File: src/rtl/ring_counter_pkg.sv
// Shared constants and helpers for the ring/Johnson sequencer.
// Optional build macro used by the sequencer: RING_COUNTER_GEN_SELF_CORRECT_EN.
package ring_counter_pkg;

  localparam logic MODE_RING    = 1'b0;
  localparam logic MODE_JOHNSON = 1'b1;

  localparam logic DIR_RIGHT = 1'b0;
  localparam logic DIR_LEFT  = 1'b1;

  // Widest counter the start-pattern helper can describe.
  localparam int MAX_WIDTH = 256;

  // Number of distinct states visited before the pattern repeats.
  function automatic int period(input int width, input logic mode);
    return (mode == MODE_JOHNSON) ? 2 * width : width;
  endfunction

  // Pattern loaded on reset/init: MSB-only for ring, all-zero for Johnson.
  // Callers truncate the result to their own width.
  function automatic logic [MAX_WIDTH-1:0] start_pattern(input int width, input logic mode);
    logic [MAX_WIDTH-1:0] p;
    p = '0;
    if (mode == MODE_RING) begin
      p = {{(MAX_WIDTH-1){1'b0}}, 1'b1} << (width - 1);
    end
    return p;
  endfunction

endpackage

File: src/rtl/ring_state_check.sv
// Combinational legality check of the counter state for the current mode.
// Ring: exactly one bit set. Johnson: at most one adjacent-bit transition.
module ring_state_check
  import ring_counter_pkg::*;
#(
  parameter int WIDTH = 8
) (
  input  logic [WIDTH-1:0] out,
  input  logic             mode_q,
  output logic             illegal
);

  int ones;
  int edges;

  // Count set bits and non-circular adjacent transitions, then judge by mode.
  always_comb begin
    ones  = 0;
    edges = 0;
    for (int i = 0; i < WIDTH; i++) begin
      if (out[i]) begin
        ones = ones + 1;
      end
    end
    for (int i = 0; i < WIDTH - 1; i++) begin
      if (out[i] != out[i+1]) begin
        edges = edges + 1;
      end
    end
    if (mode_q == MODE_JOHNSON) begin
      illegal = (edges > 1);
    end else begin
      illegal = (ones != 1);
    end
  end

endmodule

File: src/rtl/ring_counter_gen.sv
// Width-generic ring / Johnson sequencer with bidirectional step, registered
// position index and wrap pulse.
// Optional build macro: RING_COUNTER_GEN_SELF_CORRECT_EN adds an illegal-state
// checker that reloads the start pattern and raises a sticky err flag.
module ring_counter_gen
  import ring_counter_pkg::*;
#(
  parameter int WIDTH      = 8,
  parameter bit RESET_MODE = 1'b0,
  parameter int POS_W      = $clog2(2 * WIDTH)
) (
  input  logic             clock,
  input  logic             reset,
  input  logic             init,
  input  logic             enable,
  input  logic             mode,
  input  logic             dir,
  output logic [WIDTH-1:0] out,
  output logic [POS_W-1:0] pos,
  output logic             wrap,
  output logic             err
);

  if (WIDTH < 2 || WIDTH > MAX_WIDTH) begin : g_bad_width
    $error("ring_counter_gen: WIDTH out of supported range");
  end

  localparam logic [WIDTH-1:0] START_RESET = WIDTH'(start_pattern(WIDTH, RESET_MODE));

  logic             mode_q, mode_d;
  logic [WIDTH-1:0] out_q, out_d;
  logic [POS_W-1:0] pos_q, pos_d;
  logic             wrap_q, wrap_d;

  logic [WIDTH-1:0] out_step;
  logic [POS_W-1:0] pos_step;
  logic [POS_W-1:0] pos_last;
  logic [WIDTH-1:0] start_init;
  logic [WIDTH-1:0] start_cur;
  logic             illegal;

  // Start patterns for an init (new mode) and for a self-correction (held mode).
  always_comb begin
    start_init = WIDTH'(start_pattern(WIDTH, mode));
    start_cur  = WIDTH'(start_pattern(WIDTH, mode_q));
  end

  // One step in the selected direction; pos wraps explicitly at 0 and P-1
  // because P need not be a power of two.
  always_comb begin
    pos_last = POS_W'(period(WIDTH, mode_q) - 1);
    out_step = out_q;
    pos_step = pos_q;
    if (dir == DIR_LEFT) begin
      if (mode_q == MODE_JOHNSON) begin
        out_step = {out_q[WIDTH-2:0], ~out_q[WIDTH-1]};
      end else begin
        out_step = {out_q[WIDTH-2:0], out_q[WIDTH-1]};
      end
      pos_step = (pos_q == '0) ? pos_last : pos_q - 1'b1;
    end else begin
      if (mode_q == MODE_JOHNSON) begin
        out_step = {~out_q[0], out_q[WIDTH-1:1]};
      end else begin
        out_step = {out_q[0], out_q[WIDTH-1:1]};
      end
      pos_step = (pos_q == pos_last) ? '0 : pos_q + 1'b1;
    end
  end

  // Next state with priority init > self-correction > step > hold.
  always_comb begin
    mode_d = mode_q;
    out_d  = out_q;
    pos_d  = pos_q;
    wrap_d = 1'b0;
    if (init) begin
      mode_d = mode;
      out_d  = start_init;
      pos_d  = '0;
    end else if (illegal) begin
      out_d = start_cur;
      pos_d = '0;
    end else if (enable) begin
      out_d  = out_step;
      pos_d  = pos_step;
      wrap_d = (pos_step == '0);
    end
  end

  // Sequencer state register; reset loads the RESET_MODE start pattern.
  always_ff @(posedge clock or posedge reset) begin
    if (reset) begin
      mode_q <= RESET_MODE;
      out_q  <= START_RESET;
      pos_q  <= '0;
      wrap_q <= 1'b0;
    end else begin
      mode_q <= mode_d;
      out_q  <= out_d;
      pos_q  <= pos_d;
      wrap_q <= wrap_d;
    end
  end

`ifdef RING_COUNTER_GEN_SELF_CORRECT_EN
  logic err_q, err_d;

  ring_state_check #(
    .WIDTH(WIDTH)
  ) u_check (
    .out    (out_q),
    .mode_q (mode_q),
    .illegal(illegal)
  );

  // Sticky error: set on any correction, cleared only by init or reset.
  always_comb begin
    err_d = err_q;
    if (init) begin
      err_d = 1'b0;
    end else if (illegal) begin
      err_d = 1'b1;
    end
  end

  // Error flag register.
  always_ff @(posedge clock or posedge reset) begin
    if (reset) begin
      err_q <= 1'b0;
    end else begin
      err_q <= err_d;
    end
  end

  assign err = err_q;
`else
  // No checker: illegal patterns simply circulate.
  assign illegal = 1'b0;
  assign err     = 1'b0;
`endif

  assign out  = out_q;
  assign pos  = pos_q;
  assign wrap = wrap_q;

endmodule

File: config.mk
export PLATFORM = ihp-sg13g2
export DESIGN_NAME = ring_counter_gen
export DESIGN_NICKNAME = d
export VERILOG_FILES = /design/src/rtl/ring_counter_pkg.sv /design/src/rtl/ring_state_check.sv /design/src/rtl/ring_counter_gen.sv
export SDC_FILE = /design/constraint.sdc
export NUM_CORES = 1
export LEC_CHECK = 0
export BUFFER_PORTS_ARGS = -buffer_cell sg13g2_buf_4
export CORE_AREA = 25 25 88 91
export CTS_BUF_LIST = sg13g2_buf_8 sg13g2_buf_16
export DETAILED_ROUTE_END_ITERATION = 12
export DIE_AREA = 0 0 113 116
export GPL_ROUTABILITY_DRIVEN = 0
export PLACE_DENSITY_LB_ADDON = 0.25
export SYNTH_ARGS = -nofsm -noshare
export SYNTH_HDL_FRONTEND = slang
export SYNTH_SLANG_ARGS = --single-unit
File: constraint.sdc
create_clock -name clock -period 0.8 [get_ports clock]
set_input_delay 0.16 -clock clock [delete_from_list [all_inputs] [get_ports clock]]
set_output_delay 0.16 -clock clock [all_outputs]
set_load 0.05 [all_outputs]
# Word level (Yosys, flattened, before mapping)
# Cells that the tools add are included.
dict set report word_totals {
  ff_bits 14
  inputBits 6
  out_inout_bits 14
  word_cells 27
}
dict set report classes {
  addsub 3
  eq_ne 1
  muxes 14
  n_bitwise 2
  reduce_logical 3
}
# op n
set op_table {}
lappend op_table {{8-bit two-way mux} 5}
lappend op_table {{4-bit two-way mux} 6}
lappend op_table {{4-bit zero test} 2}
lappend op_table {{4-bit by 1-bit subtractor with 4-bit output, second input constant} 2}
lappend op_table {{4-bit by 1-bit adder with 4-bit output, second input constant} 1}
lappend op_table {{4-bit equality test} 1}
lappend op_table {{1-bit two-way mux} 3}
lappend op_table {{1-bit NOT} 2}
lappend op_table {{2-bit nonzero test} 1}

# Longest topological paths before layout
# Gate-level depths: netlist (run 1).
dict set report logic_depth {
  word_depth 8
  mapped_depth 5
  ltp_nobuf 4
}

# Worst setup path before layout (run 1)
# No wires, ideal clock.
dict set report synth_path {
  path_kind {flip-flop to flip-flop}
  from {reg pos_q[0], in the netlist pos[0]}
  to {reg wrap_q, in the netlist wrap}
  setup_time_ns 0.117
  arrival_ns 0.874
  required_time_ns 0.683
  path_slack_ns -0.191
  stages_incl_launch_ff 6
  path_buffers 1
  synth_period_minus_slack_ns 0.991
  path_cell_list {dfrbpq_1 > buf_8 > and2_1 > a221oi_1 > nor4_2 > and2_1}
}
dict set report synth_between {
  elab_chain_cells 6
  word_cells_on_any_way 10
  cone_classes {add/sub: 2; eq/ne: 1; mux: 5; reduce/logical: 2}
}
# element line_no
set synth_lines {}
lappend synth_lines {{from (decl)} ring_counter_gen.sv:32} ;# logic [POS_W-1:0] pos_q, pos_d;
lappend synth_lines {{from (signal assigned)} ring_counter_gen.sv:101} ;# pos_q <= pos_d;
lappend synth_lines {{4-bit by 1-bit adder with 4-bit output (tied with other cells)} ring_counter_gen.sv:67} ;# pos_step = (pos_q == pos_last) ? '0 : pos_q + 1'b1;
lappend synth_lines {{4-bit two-way mux (on tied branches)} {ring_counter_gen.sv:67, ring_counter_gen.sv:60}}
lappend synth_lines {{4-bit two-way mux (*)} ring_counter_gen.sv:54} ;# if (dir == DIR_LEFT) begin
lappend synth_lines {{4-bit zero test (*)} ring_counter_gen.sv:87} ;# wrap_d = (pos_step == '0);
lappend synth_lines {{1-bit two-way mux (*)} ring_counter_gen.sv:84} ;# end else if (enable) begin
lappend synth_lines {{1-bit two-way mux (*)} ring_counter_gen.sv:77} ;# if (init) begin
lappend synth_lines {{via wrap_d} ring_counter_gen.sv:33} ;# logic wrap_q, wrap_d;
lappend synth_lines {{to (signal assigned)} ring_counter_gen.sv:102} ;# wrap_q <= wrap_d;
lappend synth_lines {{to (decl)} ring_counter_gen.sv:33}
# The timed path passes the listed nets; every way through them passes the cells marked *.
# A chain may end at the register's enable or synchronous reset.

# Worst setup path in the final report (run 1)
# Same ends and word-level chain as after synthesis.

==> impl_metrics.json, run 1 <==
{
  "num_io_pins": 20,
  "vias_per_cell": 5.86,
  "via_count": 715,
  "min_period_over_period": 0.990,
  "grt_pass1_vias": 736,
  "fp.dieW_um": 113,
  "p_comb_frac": 0.200,
  "yosysWarningCount": 1,
  "yosysSeqAreaShare": 0.462,
  "worst_setup_path_start_kind": "flip-flop",
  "synth_top_area_share": 0.462,
  "clk_latency_ps": 130,
  "worstPathRequired_ps": 810,
  "area_delta_synth_final_pct": 30.8,
  "whs_ps": 195,
  "cap_violations": 0,
  "syn_avg_cell_area_um2": 15.8,
  "fin_area_um2": 1940,
  "drv_slew": 0,
  "fin_crit_ps": 792,
  "irDropWorstVdd_uv": 6170,
  "n_tap_cell": 0,
  "root_buffer": "buf_8",
  "synthesis.instances": 94,
  "p_sw_w": 0.000399,
  "clk_path_buf_depth": 2,
  "fillers": 249,
  "cellLeakagePower_nw": 141,
  "port-buffer-count": 18,
  "wl_per_cell_um": 24.5,
  "pwr-share-seq": 0.569,
  "metal4RoutedLength_um": 21,
  "synth_nets": 100,
  "synth_cell_types": 25,
  "drv_fanout": 0,
  "power_density_nw_per_um2": 959,
  "hold_viol": 0,
  "drt-total-wl_mm": 2.99,
  "core.rowCount": 17,
  "fmaxAchievable_mhz": 1260,
  "ctsHoldBuffers": 0,
  "die_h_um": 116,
  "drt-metal2-wl_mm": 1.71,
  "drc": 0,
  "arrival_ps": 800,
  "clock_skew_ps": 1.11,
  "htree_levels": 1,
  "dr.first_iter.drc_count": 46,
  "path_class": "reg -> reg",
  "synth_top_area_cell": "dfrbpq_1",
  "cts_made_buffers": 3,
  "p_clk_frac": 0.231,
  "antenna_found_initial": 0,
  "max_slew_margin": 0.928,
  "synth_seq_cells": 14,
  "syn_area_um2": 1480,
  "grt_pass1_wl_mm": 4.77,
  "die_area_um2": 13100,
  "worstPathMaxFanout": 8,
  "finalSetupViolCount": 0,
  "tritoncts": "done",
  "drive_above_1_share": 0.303,
  "grt_start_max_net_pins": 9,
  "diodes": 0,
  "fin_nets": 130,
  "status": "complete, no violations",
  "placed_cell_area_um2": 1840,
  "ant_nets": 0,
  "clk_pin_slew_worst_paths_ps": 30,
  "place_hpwl_mm": 2.32,
  "netlist_top_cells_area": "dfrbpq_1 46%, nor2_1 9.3%, mux2_1 7.3%, nor3_1 4.3%, o21ai_1 4.3%",
  "grt_usage": 0.0330,
  "grt_setup_unrepaired": "true",
  "clock-sinks": 14,
  "metal3_length_mm": 1.27,
  "grt_overflow": 0,
  "min_path_type": "in -> reg",
  "core_area_um2": 4010,
  "worst_pin_slew_ps": 179,
  "switching_share": 0.214,
  "internal-power_w": 0.00146,
  "crit_path_end_kind": "flip-flop",
  "firstDrtPassIters": 4,
  "start_util": 0.370
}
## cell usage after synthesis, drive strengths merged
cell type / number
nor3: 7
a22oi: 2
xor2: 1
o21ai: 7
mux2: 6
nand2: 3
inv: 7
xnor2: 4
nand3b: 3
nor2b: 3
tielo: 1
dfrbpq: 14
a21o: 1
a21oi: 3
nor4: 2
nor2: 19
a221oi: 1
or3: 1
and2: 2
and4: 1
buf: 6
## kinds of logic (layout without fill, tap and decap cells)
logic type | after synthesis | after routing | share of synthesized area
and+or+nand+nor | 41 | 41 | 0.249
DFF | 14 | 14 | 0.462
buffers and inverters | 13 | 41 | 0.0672
muxes | 6 | 6 | 0.0734
xor gates and xnor gates | 5 | 5 | 0.0489
AOI/OAI and AO/OA | 14 | 14 | 0.0941
other | 1 | 1 | 0.00489
## cell usage in the layout (no fill, tap or decap), drive strengths merged
cell and instances:
and4 1, xor2 1, nor4 2, mux2 6
o21ai 7, inv 7, a21o 1, a22oi 2
nand3b 3, nand2 3, and2 2, nor3 7
or3 1, nor2b 3, buf 34, dfrbpq 14
nor2 19, xnor2 4, a21oi 3, a221oi 1
tielo 1
## worst paths after layout
check                        from     end  slack (ps)  cells past startpoint
max reg2reg                pos[0]    wrap           8                      4
min in group asynchronous   reset  out[5]         400                      3
min                          init  pos[0]         200                      2
min reg2reg                mode_q  mode_q         340                      2
max in group asynchronous   reset  mode_q         330                      3
max                        pos[0]    wrap           8                      4
## metrics by stage
stage / setup TNS [ps] / total power [W] / util / std cells / setup slack, ps
after floorplan: -151 / 0.00129 / - / 94 / -70.1
after detailed placement: -50.2 / 0.00143 / 0.458 / 116 / -30.1
final: 0 / 0.00186 / 0.484 / 122 / 7.66
after CTS: 0 / 0.00187 / 0.477 / 120 / 5.79
after global routing: -98.4 / 0.00194 / 0.484 / 122 / -47.9
after global placement: -8.11 / 0.00142 / 0.458 / 116 / -8.11
## per-layer routing
metal	track usage	vias up	part of all wire
Metal4	0	0	0.0070
Metal2	0.0847	329	0.57
Metal3	0.0504	6	0.42
Metal1	-	380	-
Metal5	0	-	0
## critical path: stages, from the launching register on
cell,delay (ps)
dfrbpq_2,230
and2_1,100
a221oi_1,90
nor4_2,150
and2_1,110
## cell type report
cell class,instances,area (µm²),area share
clock buffer,3,70.8,0.0364
inverter,7,39.9,0.0206
multi-input combinational,66,695,0.358
sequential,14,695,0.358
tie,1,7.26,0.00374
timing repair buffer,31,434,0.223
## flip-flops by register name, summed over array words and instances, names as in the netlist
register,count
wrap,1
pos,4
out,8
mode_q,1
## power groups by stage
stage	combinational, W	clock, W	sequential (W)
6_report	0.000373	0.000430	0.00106
5_1_grt	0.000404	0.000468	0.00107
4_1_cts	0.000366	0.000441	0.00106
3_5_place_dp	0.000361	0	0.00107
3_3_place_gp	0.000356	0	0.00107
2_1_floorplan	0.000170	0	0.00113
## what timing repair did
item | 4_1_cts | 5_1_grt
cloned | 0 | 0
pin swaps | 0 | 2
gates resized for setup | 0 | 3
setup buffers | 1 | 2
endpoints found under the setup margin | 1 | 5
No activity file was read; power rests on OpenSTA's default activity.
==> run 2: changes to the inputs <==
- PLACE_DENSITY_LB_ADDON: 0.25 -> 0.15
- SLEW_MARGIN: default -> 10
==> run 2 against run 1 <==
Net effect: maximum frequency up 1.5%; utilization shrank 0.63 points; sequential cell count did not move; non-clock buffer count grew 1; clock power about the same; largest cell class unchanged.
==> impl_metrics.json, run 2 (synthesis gave the netlist of run 1 again) <==
{
  "port-buffer-count": 18,
  "clk_latency_ps": 130,
  "wl_per_cell_um": 23.2,
  "worstPathMaxFanout": 6,
  "seqCellArea_um2": 695,
  "via_count": 689,
  "firstDrtPassIters": 2,
  "grt_pass1_vias": 741,
  "cap_violations": 0,
  "area_delta_synth_final_pct": 29.1,
  "max_slew_margin": 0.931,
  "drt-total-wl_mm": 2.85,
  "clock_skew_ps": 0.683,
  "core.rowCount": 17,
  "largest_reg_flops": 8,
  "clock-sinks": 14,
  "pre_cts_ws_ps": -29.7,
  "grt_start_max_net_pins": 9,
  "startpoint": "pos[2]",
  "clk_pin_slew_worst_paths_ps": 30,
  "cellLeakagePower_nw": 139,
  "clk_path_buf_depth": 2,
  "worstPathRequired_ps": 810,
  "crit_family": "simple AND/OR/NAND/NOR gates",
  "place_hpwl_mm": 2.29,
  "root_buffer": "buf_8",
  "fin_nets": 131,
  "num_io_pins": 20,
  "crit_buf_inv": 0,
  "r2r_slack_ps": 20,
  "multiInputGateArea_um2": 715,
  "cts_made_buffers": 3,
  "min_path_type": "in -> reg",
  "fin_crit_ps": 781,
  "min_period_over_period": 0.976,
  "crit_path_end_kind": "flip-flop",
  "worst-r2r-cell-count": 4,
  "n_tap_cell": 0,
  "grt_pass1_wl_mm": 4.76,
  "grt_overflow": 0,
  "start_util": 0.370,
  "vias_per_cell": 5.60,
  "die_area_um2": 13100,
  "irDropWorstVdd_uv": 7350,
  "cpMaxStageDelayCell": "dfrbpq_2",
  "layout_common_cells": "19 x buf_4, 18 x nor2_1, 10 x buf_1",
  "status": "complete, no violations",
  "arrival_ps": 790,
  "fillers": 259,
  "drv_slew": 0,
  "fp.dieW_um": 113,
  "fmaxAchievable_mhz": 1280,
  "power_density_nw_per_um2": 966,
  "antenna_found_initial": 0,
  "hold_viol": 0,
  "drive_above_1_share": 0.293,
  "crit_chain": "and2_1 -> a221oi_1 -> nor4_2 -> and2_1",
  "layout_setup_ws_ps": 19.0,
  "worst_setup_path_start_kind": "flip-flop",
  "crit_end": "wrap",
  "r2r_start": "pos[2]",
  "ant_nets": 0,
  "worst_path_most_repeated_cell": "and2_1",
  "cp_num_cells": 4,
  "path_class": "reg -> reg",
  "r2r_end": "wrap",
  "finalSetupViolCount": 0,
  "grt_usage": 0.0326,
  "instances_no_fill": 123,
  "drv_fanout": 0,
  "core_area_um2": 4010,
  "layout_commonest_cell": "buf_4",
  "slowest_delay_ps": 210,
  "worst_pin_slew_ps": 172,
  "grt_setup_unrepaired": "true",
  "dp_cells": 118,
  "drc": 0,
  "htree_levels": 1,
  "die_h_um": 116,
  "tritoncts": "done",
  "dr.first_iter.drc_count": 56,
  "diodes": 0
}
## run 2: worst min path at each step
stage,startpoint,end,slack [ps],depth (start not counted)
6_report,init,pos[2],190,2
4_1_cts,init,pos[2],190,2
2_1_floorplan,init,mode_q,240,1
3_5_place_dp,init,pos[2],330,2
5_1_grt,init,pos[2],190,2
3_3_place_gp,init,pos[1],330,2
## run 2: worst reg2reg max path: cells and delay by family, from the launching register on
kind	cells	stage delay, ps
flip-flops	1	210
AND/OR/NAND/NOR	3	370
AO/OA/AOI/OAI	1	80
## run 2: layout make-up
class / count / area share
clock buffer: 3 / 0.0369
sequential: 14 / 0.363
multi-input combinational: 66 / 0.373
inverter: 7 / 0.0199
timing repair buffer: 32 / 0.204
tie: 1 / 0.00379
## run 2: layer usage
| metal | track usage | share of wire | up-vias | routed length (µm) |
|---|---|---|---|---|
| Metal2 | 0.0879 | 0.60 | 298 | 1710 |
| Metal4 | 0 | 0.0021 | 0 | 6 |
| Metal5 | 0 | 0 | - | 0 |
| Metal1 | - | - | 389 | - |
| Metal3 | 0.0465 | 0.40 | 2 | 1140 |
## run 2: power by group
group / internal, W / switching [W]
sequential: 0.00102 / 0.0000397
clock: 0.000277 / 0.000153
combinational: 0.000160 / 0.000205
total: 0.00145 / 0.000398
## run 2: timing repair
item / 4_1_cts / 5_1_grt
gates resized for setup: 0 / 5
endpoints found under the setup margin: 0 / 4
setup buffers: 0 / 2
hold endpoints to repair: 0 / 0
hold buffers: 0 / 0
## run 2: metrics by stage
stage | total power, W | instance area, µm² | util | TNS (ps) | hold slack, ps
after CTS | 0.00186 | 1870 | 0.467 | 0 | 189
after global placement | 0.00142 | 1800 | 0.450 | -13.8 | 327
after floorplan | 0.00129 | 1500 | - | -151 | 241
after global routing | 0.00193 | 1920 | 0.478 | -28.1 | 194
final | 0.00185 | 1920 | 0.478 | 0 | 194
after detailed placement | 0.00142 | 1800 | 0.450 | -51.4 | 327
==> run 3: changes to the inputs <==
- MAX_ROUTING_LAYER: default -> Metal4
==> run 3 against run 2 <==
Net effect: combinational power hardly changed; first-iteration DRC count decreased by 16%; clock power about the same; hold slack worse by 2.5 ps; via count up 0.73%.
==> impl_metrics.json, run 3 (synthesis gave the netlist of run 1 again) <==
{
  "status": "complete, no violations",
  "layout_commonest_cell": "buf_4",
  "worst_setup_path_start_kind": "flip-flop",
  "grt_setup_unrepaired": "true",
  "firstDrtPassIters": 3,
  "path_class": "reg -> reg",
  "clock_skew_ps": 0.837,
  "worstPathMaxFanout": 6,
  "grt_usage": 0.0449,
  "r2r_start": "pos[2]",
  "die_area_um2": 13100,
  "clk_latency_ps": 130,
  "drv_slew": 0,
  "startpoint": "pos[2]",
  "grt_overflow": 0,
  "clk_pin_slew_worst_paths_ps": 30,
  "p_sw_w": 0.000400,
  "hold_viol": 0,
  "p_clk_frac": 0.233,
  "switching_share": 0.216,
  "top_usage_layer": "Metal2",
  "min_path_type": "in -> reg",
  "vias_per_cell": 5.64,
  "irDropWorstVdd_uv": 7400,
  "worst_pin_slew_ps": 173,
  "die_h_um": 116,
  "instances_no_fill": 123,
  "grt_use_metal4": 0,
  "place_hpwl_mm": 2.29,
  "use_metal2": 0.0879,
  "cts_made_buffers": 3,
  "root_buffer": "buf_8",
  "cap_violations": 0,
  "min_period_over_period": 0.974,
  "use_metal3": 0.0465,
  "p_comb_frac": 0.197,
  "finalSetupViolCount": 0,
  "wl_per_cell_um": 23.2,
  "fp.dieW_um": 113,
  "r2r_end": "wrap",
  "grt_pass1_vias": 747,
  "htree_levels": 1,
  "drive_above_1_share": 0.293,
  "layout_common_cells": "19 x buf_4, 18 x nor2_1, 10 x buf_1",
  "port-buffer-count": 18,
  "via_count": 694,
  "whs_path_depth": 2,
  "crit_path_end_kind": "flip-flop",
  "tritoncts": "done",
  "grt_start_max_net_pins": 9,
  "start_util": 0.370,
  "r2r_slack_ps": 20,
  "power_density_nw_per_um2": 967,
  "area_delta_synth_final_pct": 29.1,
  "largest_reg_flops": 8,
  "worst-r2r-cell-count": 4,
  "whs_ps": 192,
  "ant_nets": 0,
  "max_slew_margin": 0.931,
  "antenna_found_initial": 0,
  "diodes": 0,
  "cellLeakagePower_nw": 139,
  "num_io_pins": 20,
  "hold_end": "pos[2]",
  "drc": 0,
  "fin_nets": 131,
  "grt_pass1_wl_mm": 4.76,
  "core.rowCount": 17,
  "pwr-share-seq": 0.570,
  "dr.first_iter.drc_count": 47,
  "totalNegativeSetupSlack_ps": 0,
  "internal-power_w": 0.00145,
  "clock-sinks": 14,
  "drv_fanout": 0,
  "worstPathRequired_ps": 810,
  "fin_crit_ps": 779,
  "arrival_ps": 790,
  "core_area_um2": 4010,
  "hp-start": "init",
  "dp_cells": 118,
  "n_tap_cell": 0,
  "drt-total-wl_mm": 2.85,
  "clk_path_buf_depth": 2,
  "fmaxAchievable_mhz": 1280
}
## run 3: cell counts in the layout (fill, tap and decap cells not counted)
No cell type changed its count.
## run 3: area by class of cell
class | count | area, µm²
Inverter | 7 | 38.1
Fill cell | 259 | 2090
Sequential cell | 14 | 695
Clock buffer | 3 | 70.8
Multi-Input combinational cell | 66 | 715
Timing Repair Buffer | 32 | 390
Tie cell | 1 | 7.26
## run 3: what timing repair did
item,4_1_cts,5_1_grt
endpoints found under the setup margin,0,4
resized for setup,0,5
hold buffers,0,0
setup buffers,0,2
## run 3: critical path: stages, from the launching register on
cell and delay (ps):
dfrbpq_2 210, and2_1 100, a221oi_1 80, nor4_2 160, and2_1 110
## run 3: metal layers
metal,vias up,wire [µm]
Metal1,388,-
Metal2,302,1690
Metal3,4,1160
Metal4,0,6
Metal5,-,0
## run 3: worst max path at each step
stage                     slack [ps]  endpoint  cells after the start
after floorplan                  -70      wrap                      5
after global placement           -10      wrap                      5
after detailed placement         -30      wrap                      5
after CTS                         10      wrap                      4
after global routing             -10    pos[1]                      5
final                             20      wrap                      4
## run 3: per-stage QoR
step	total power [W]	util	setup slack [ps]	cell area (µm²)
2_1_floorplan	0.00129	-	-70.1	1500
3_3_place_gp	0.00142	0.450	-11.7	1800
3_5_place_dp	0.00142	0.450	-29.7	1800
4_1_cts	0.00186	0.467	10.3	1870
5_1_grt	0.00193	0.478	-13.0	1920
6_report	0.00185	0.478	20.9	1920
## run 3: power groups by stage
stage / sequential [W] / clock (W) / combinational [W]
2_1_floorplan: 0.00113 / 0 / 0.000170
3_3_place_gp: 0.00106 / 0 / 0.000355
3_5_place_dp: 0.00106 / 0 / 0.000355
4_1_cts: 0.00106 / 0.000443 / 0.000356
5_1_grt: 0.00106 / 0.000470 / 0.000397
6_report: 0.00106 / 0.000432 / 0.000365
